`config.mk`:
```
export PLATFORM = asap7
export DESIGN_NAME = shift_seq_ctrl
export DESIGN_NICKNAME = d
export VERILOG_FILES = /design/src/rtl/shift_seq_ctrl_pkg.sv /design/src/rtl/shift_reg_core.sv /design/src/rtl/shift_seq_ctrl.sv
export SDC_FILE = /design/constraint.sdc
export NUM_CORES = 1
export LEC_CHECK = 0
export BUFFER_PORTS_ARGS = -buffer_cell BUFx2_ASAP7_75t_R
export CAP_MARGIN = 20
export CORE_ASPECT_RATIO = 0.6
export CORE_MARGIN = 1.5
export CORE_UTILIZATION = 30
export CORNER = TC
export CTS_CLUSTER_DIAMETER = 8
export DETAILED_ROUTE_END_ITERATION = 8
export GPL_ROUTABILITY_DRIVEN = 0
export HOLD_SLACK_MARGIN = 8.0
export PLACE_DENSITY = 0.61
export SYNTH_ARGS = -nofsm -noshare
export SYNTH_HDL_FRONTEND = slang
export SYNTH_SLANG_ARGS = --single-unit
```
`constraint.sdc`:
```
# times in ps, capacitances in fF
create_clock -name clk -period 250 [get_ports clk]
set_input_delay 50 -clock clk [delete_from_list [all_inputs] [get_ports clk]]
set_output_delay 50 -clock clk [all_outputs]
set_load 5 [all_outputs]
```
`src/rtl/shift_seq_ctrl_pkg.sv`:
```
// Shared definitions for the serial shift sequencing controller:
// FSM state encodings and the bit-counter width derivation.
package shift_ctrl_defs;

    typedef enum logic [1:0] {
        ST_IDLE  = 2'd0,
        ST_SHIFT = 2'd1,
        ST_DONE  = 2'd2
    } state_t;

    // Counter must be able to represent 0..WIDTH.
    function automatic int cnt_width(input int width);
        return $clog2(width + 1);
    endfunction

endpackage

```
`src/rtl/shift_reg_core.sv`:
```
// Loadable bidirectional shift register; load wins over shift.
// dir = 1 moves bits toward the MSB, dir = 0 toward the LSB; zeros fill in.
module shift_reg_core #(
    parameter int WIDTH = 8
) (
    input  logic             clk,
    input  logic             rst,
    input  logic             load,
    input  logic             shift,
    input  logic             dir,
    input  logic [WIDTH-1:0] d,
    output logic [WIDTH-1:0] q
);

    always_ff @(posedge clk or posedge rst) begin
        if (rst) begin
            q <= '0;
        end else if (load) begin
            q <= d;
        end else if (shift) begin
            if (dir) begin
                q <= {q[WIDTH-2:0], 1'b0};
            end else begin
                q <= {1'b0, q[WIDTH-1:1]};
            end
        end
    end

endmodule

```
`src/rtl/shift_seq_ctrl.sv`:
```
// Sequencing controller: accepts a parallel word over valid/ready and
// streams it out one bit per clock, then pulses done for one cycle.
module shift_seq_ctrl
    import shift_ctrl_defs::*;
#(
    parameter int WIDTH = 8
) (
    input  logic             clk,
    input  logic             rst,
    input  logic             in_valid,
    input  logic [WIDTH-1:0] in_data,
    input  logic             msb_first,
    output logic             in_ready,
    input  logic             abort,
    output logic             ser_out,
    output logic             ser_en,
    output logic             busy,
    output logic             done
);

    localparam int CNT_W = cnt_width(WIDTH);
    localparam logic [CNT_W-1:0] LAST_CNT = CNT_W'(WIDTH - 1);

    state_t             state;
    state_t             state_next;
    logic [CNT_W-1:0]   cnt;
    logic               order;
    logic               accept;
    logic               abort_shift;
    logic               last_bit;
    logic               sreg_load;
    logic               sreg_shift;
    logic [WIDTH-1:0]   sreg_d;
    logic [WIDTH-1:0]   sreg_q;

    assign accept      = (state == ST_IDLE) && in_valid && !abort;
    assign abort_shift = (state == ST_SHIFT) && abort;
    assign last_bit    = (cnt == LAST_CNT);

    // An abort reuses the load path with an all-zero word to clear the register.
    assign sreg_load  = accept || abort_shift;
    assign sreg_d     = accept ? in_data : '0;
    assign sreg_shift = (state == ST_SHIFT) && !abort;

    shift_reg_core #(
        .WIDTH(WIDTH)
    ) u_core (
        .clk   (clk),
        .rst   (rst),
        .load  (sreg_load),
        .shift (sreg_shift),
        .dir   (order),
        .d     (sreg_d),
        .q     (sreg_q)
    );

    always_ff @(posedge clk or posedge rst) begin
        if (rst) begin
            state <= ST_IDLE;
        end else begin
            state <= state_next;
        end
    end

    always_comb begin
        state_next = state;
        case (state)
            ST_IDLE: begin
                if (accept) begin
                    state_next = ST_SHIFT;
                end
            end
            ST_SHIFT: begin
                if (abort) begin
                    state_next = ST_IDLE;
                end else if (last_bit) begin
                    state_next = ST_DONE;
                end
            end
            ST_DONE: begin
                state_next = ST_IDLE;
            end
            default: begin
                state_next = ST_IDLE;
            end
        endcase
    end

    // Counter saturates at WIDTH-1; it only marks the final bit.
    always_ff @(posedge clk or posedge rst) begin
        if (rst) begin
            cnt   <= '0;
            order <= 1'b0;
        end else if (accept) begin
            cnt   <= '0;
            order <= msb_first;
        end else if (abort_shift) begin
            cnt <= '0;
        end else if ((state == ST_SHIFT) && !last_bit) begin
            cnt <= cnt + CNT_W'(1);
        end
    end

    assign in_ready = (state == ST_IDLE);
    assign busy     = (state != ST_IDLE);
    assign ser_en   = (state == ST_SHIFT);
    assign done     = (state == ST_DONE);
    assign ser_out  = ser_en && (order ? sreg_q[WIDTH-1] : sreg_q[0]);

endmodule

```
== Word level (Yosys, flattened, before mapping) ==
Index checks and enable logic that the tools add are counted.

* Reductions and logical operators: 14
* Muxes and demuxes: 12
* Equality and inequality tests: 5
* Add/subtract/negate cells: 1

{| class="wikitable"
|+ Operator list
! operator !! count
|-
| two-way mux 8 bit || 4
|-
| two-way mux 4 bit || 3
|-
| logical AND 1 bit || 6
|-
| two-way mux 2 bit || 3
|-
| adder 4 x 1 -> 4 bit (second input constant) || 1
|-
| equality test 4 x 3 -> 1 bit (second input constant) || 1
|-
| case mux 2 bit (2 select lines) || 1
|-
| nonzero test 2 bit || 2
|-
| != test 3 x 2 -> 1 bit (second input constant) || 1
|-
| nonzero test 3 bit || 1
|-
| equality test 2 x 1 -> 1 bit (second input constant) || 1
|-
| equality test 2 bit (second input constant) || 1
|-
| logical NOT 1 bit || 2
|-
| logical NOT 2 bit || 1
|-
| != test 2 x 1 -> 1 bit (second input constant) || 1
|-
| AND reduction 2 bit || 1
|-
| logical OR 1 bit || 1
|-
| two-way mux 1 bit || 1
|}

* Word-level logic and storage cells: 36
* Bits in registers: 15
* Input port bits: 13
* Output and inout bits: 5

== Depth between registers and ports, before layout ==
* Depth in word-level cells: 6
* Gate-level depth with buffers: 5
* Depth with buffers taken out: 5

== Hierarchy ==
A second synthesis with hierarchy kept.

* Cell total of the unflattened synthesis: 117
* Area, all modules: 14.434 um2

{| class="wikitable"
|+ By module, submodules not included
! module !! seq. area each (um2) !! cells an instance !! instances !! area an instance (um2)
|-
| shift_reg_core || 3.033 || 62 || 1 || 7.654
|-
| shift_seq_ctrl || 2.654 || 55 || 1 || 6.780
|}

== Worst setup path after synthesis ==
No wires, ideal clock.

* Kind: register to output
* From: register state[0]
* To: output port ser_out
* Path slack: 17.9 ps
* Stages on the path, launching flop included: 5
* Arrival time: 182.1 ps
* Cells stage by stage: DFFASRHQNx1 > INVx2 > NAND2x1 > INVx2 > OA211x2

* Cells in the longest elaborated chain, start to end: 2

{| class="wikitable"
|+ Ends and longest elaborated chain
! what !! RTL line !! RTL
|-
| start, declared || shift_seq_ctrl.sv:24 || <nowiki>state_t state;</nowiki>
|-
| start signal, assigned || shift_seq_ctrl.sv:61 || <nowiki>state <= state_next;</nowiki>
|-
| equality test 2 x 1 -> 1 bit || shift_seq_ctrl.sv:106 || <nowiki>assign ser_en = (state == ST_SHIFT);</nowiki>
|-
| net ser_en || shift_seq_ctrl.sv:16 || <nowiki>output logic ser_en,</nowiki>
|-
| logical AND 1 bit || shift_seq_ctrl.sv:108 || <nowiki>assign ser_out = ser_en && (order ? sreg_q[WIDTH-1] : sreg_q[0]);</nowiki>
|-
| end, declared || shift_seq_ctrl.sv:15 || <nowiki>output logic ser_out,</nowiki>
|}

The timed path passes the listed nets, and every way through them passes these cells.

== Worst setup path after layout ==
* From: register state[1]
* To: output port in_ready

* Cells in the longest elaborated chain, start to end: 1

{| class="wikitable"
|+ Ends and longest elaborated chain
! what !! RTL line !! RTL
|-
| logical NOT 2 bit || shift_seq_ctrl.sv:104 || <nowiki>assign in_ready = (state == ST_IDLE);</nowiki>
|-
| end, declared || shift_seq_ctrl.sv:13 || <nowiki>output logic in_ready,</nowiki>
|}

No other way between the ends.

==> implementation parameters <==
Parameter                              Value

Outcome
  Outcome ... finished with violations
  Violations in the final reports ... negative setup slack

Drt
  First drt pass iteration count ... 4
  Total number of vias ... 967
  Post-route ant nets ... 0
  Aggregate routed wire length ... 264 um
  Ratio of routed vias to standard cells ... 6.12
  Average detailed-routed wire length per instance ... 1.67 um
  Drt first-iter violations ... 47
  Drt drc ... 0

Timing
  Highest Clock Rate ... 3850 MHz
  Transition at the pin with the smallest max-transition slack ... 132 ps
  Final setup violation count ... 2
  Final count of hold timing violations ... 0
  Min cycle time layout ... 260 ps
  Setup TNS ... -19.5 ps
  Final count of pins violating max slew ... 0
  Clock tree skew after final layout ... 3.45 ps
  Worst rel slew slack ... 58.6%
  Ratio of final minimum period to clock period ... 104%
  RSZ-0062 raised after global routing ... yes
  Tightest hold margin ... 31.7 ps
  Final Worst Setup Slack ... -10.1 ps

Global route
  Maximum number of pins on one net before global-route repair ... 16
  Vias in the first global route ... 850
  Residual overflow from global routing ... 0
  Overall track demand over capacity in global routing ... under 10%
  Wire length of the first global-routing pass ... about 430 um

Setup path
  Maximum fanout along the worst path ... 4
  Register-to-register setup slack ... 6 ps
  Critical Path Start Type ... flop
  Required arrival time at the worst endpoint ... 200 ps
  RR Startpoint ... state[1]
  Sort of element at the end of the critical path ... output port
  Reg2Reg Depth ... 5
  R2r endpoint ... u_core.q[5]
  Type of the worst setup path ... flop to output port
  Arr. time, crit path ... 210 ps
  Crit path launch ... state[1]

Final layout
  Cell Count, Final, Fillers Out ... 158
  Commonest cells after routing, fill and taps aside ... 16 x BUFx2, 15 x DFFASRHQNx1, 15 x TIEHIx1, 14 x INVx1, 9 x OA211x2
  Area Overhead vs Synth ... 34.8%
  Number of nets in the final layout ... 138
  Antenna diode count ... 0
  Most common cell after layout, fill and taps aside ... BUFx2
  Share of post-route cells with drive strength above 1 ... 46.8%

Floorplanning
  Io pins ... 18
  X dimension of the die ... 11.2 um
  Std-Cell Core Area ... 37.4 um^2
  Die Height ... 7.93 um
  DIE AREA ... roughly 90 um^2
  Initial core utilization ... about a third
  Num rows ... 17

Clocking
  Clock latency reported for the late side of the worst-skew pair ... 44 ps
  Htree depth ... 1
  Number of sinks driven by the clock tree ... 15
  Buffer depth of the longest clock path ... 2
  Clock root buffer ... BUFx2
  Clock transition time at the flip-flop clock pins of the worst setup and hold paths ... 28 ps
  CTS tree ... built
  Total clock buffers created by CTS ... 3

Placed design
  Placement Setup Slack ... 18.6 ps
  Port bufs ... 17
  Placed Cells incl. Taps ... ~150
  Post-DP HPWL ... 196 um

Power
  Final total power ... between 150 and 200 uW
  Fraction of power spent switching nets ... 36.8%
  Internal power ... 125 uW
  Share of power burned in combinational logic ... 37.5%
  Sequential power share ... 42.5%
  Net switching component of the power ... 72.8 uW
  Leak ... between 0.01 and 0.015 uW
  Cell area power density ... 12,100 mW/mm^2
  Share of total power in the clock network ... 20.0%
  Worst-case vdd ir drop ... 2.29 mV

Run
  Total of max-cap violations ... 0

Synth
  Per-instance average area after synthesis ... 0.148 um^2
  Post-synthesis register bit count ... 15
  Sequential share of the synthesized area ... 46.8%
  Warning count from the yosys run ... 1
  Netlist area before placement ... between 10 and 15 um^2
  Post-synthesis instance total ... 82
  Post-synth cell types ... 23

Hold path
  Hold crit path type ... primary input to flop
  Count of cells along the worst hold path ... 2
  Launch instance of the worst min-delay path ... in_data[2]
  Hold Path Sink ... u_core.q[2]
worst max path at each step:
| stage | to | cells past startpoint |
|---|---|---|
| finish | in_ready | 5 |
| global route | ser_out | 5 |
| CTS | ser_out | 5 |
| detailed placement | ser_out | 5 |
| global placement | ser_out | 5 |
| floorplan | ser_out | 4 |
final cells by class:
cell class / instances / area, um^2
tap: 34 / 0.991
tie: 15 / 0.656
sequential: 15 / 5.69
inverter: 18 / 0.860
multi-input combinational: 45 / 5.31
fill: 195 / 21.0
timing repair buffer: 27 / 2.60
clock buffer: 4 / 0.292
sequential cells by signal (all words and copies together) (netlist names):
register / cells
cnt: 4
order: 1
u_core.q: 8
state: 2
per-layer routing:
| layer | routed length [um] | global-route usage (%) |
|---|---|---|
| M2 | 112 | 9.33 |
| M3 | 107 | 6.44 |
| M4 | 37 | 2.37 |
| M5 | 7 | 1.04 |
| M6 | 0 | 0 |
| M7 | 0 | 0 |
cells by family (layout without fill, tap and decap cells):
family | after synthesis | in the layout | share of synthesized area (%)
and+or+nand+nor | 21 | 21 | 16.3
buffers and inverters | 21 | 49 | 10.7
other | 1 | 15 | 0.360
DFF | 15 | 15 | 46.8
AOI/OAI and AO/OA | 24 | 24 | 25.9
worst max-delay path, stage by stage, from the launching register on:
cell and delay (ps):
DFFASRHQNx1 73, BUFx3 29, BUFx6f 20, NAND2x2 12, INVx1 9, BUFx3 23
synthesized netlist by cell type:
cell type | n | share of area (%)
AND2x2 | 1 | 0.72
AND3x1 | 3 | 2.2
AND4x2 | 1 | 0.96
AND5x1 | 1 | 0.96
AO21x1 | 3 | 2.2
AO221x2 | 7 | 9.2
AO32x1 | 1 | 0.96
AOI211x1 | 1 | 1.4
AOI21x1 | 1 | 0.96
AOI221x1 | 1 | 1.7
BUFx6f | 3 | 3.6
DFFASRHQNx1 | 15 | 47
INVx1 | 14 | 5.0
INVx2 | 3 | 1.4
INVx3 | 1 | 0.60
NAND2x1 | 10 | 7.2
NOR2x1 | 2 | 1.4
NOR2x2 | 1 | 1.2
OA211x2 | 9 | 8.6
OA21x2 | 1 | 0.84
OR3x1 | 1 | 0.72
OR5x1 | 1 | 0.96
TIEHIx1 | 1 | 0.36
power groups by stage:
stage	logic, uW	registers, uW	clock network (uW)
floorplan	53.6	85.2	0
global placement	66.4	85.7	0
detailed placement	66.6	86.0	0
CTS	72.3	84.1	40.6
global route	78.0	85.0	42.6
finish	74.1	84.1	39.6
what timing repair did:
action	CTS	global route
gates resized for setup	13	7
hold buffers	0	0
setup endpoints to repair	4	8
pin swaps	1	2
setup buffers	4	1
per-stage QoR:
step / util, % / area (um^2)
final: 43.8 / 16.4
after global routing: 43.8 / 16.4
after CTS: 42.8 / 16.0
after detailed placement: 40.1 / 15.0
after global placement: 40.1 / 15.0
after floorplan: - / 12.8
No activity file was read; power rests on OpenSTA's default activity.
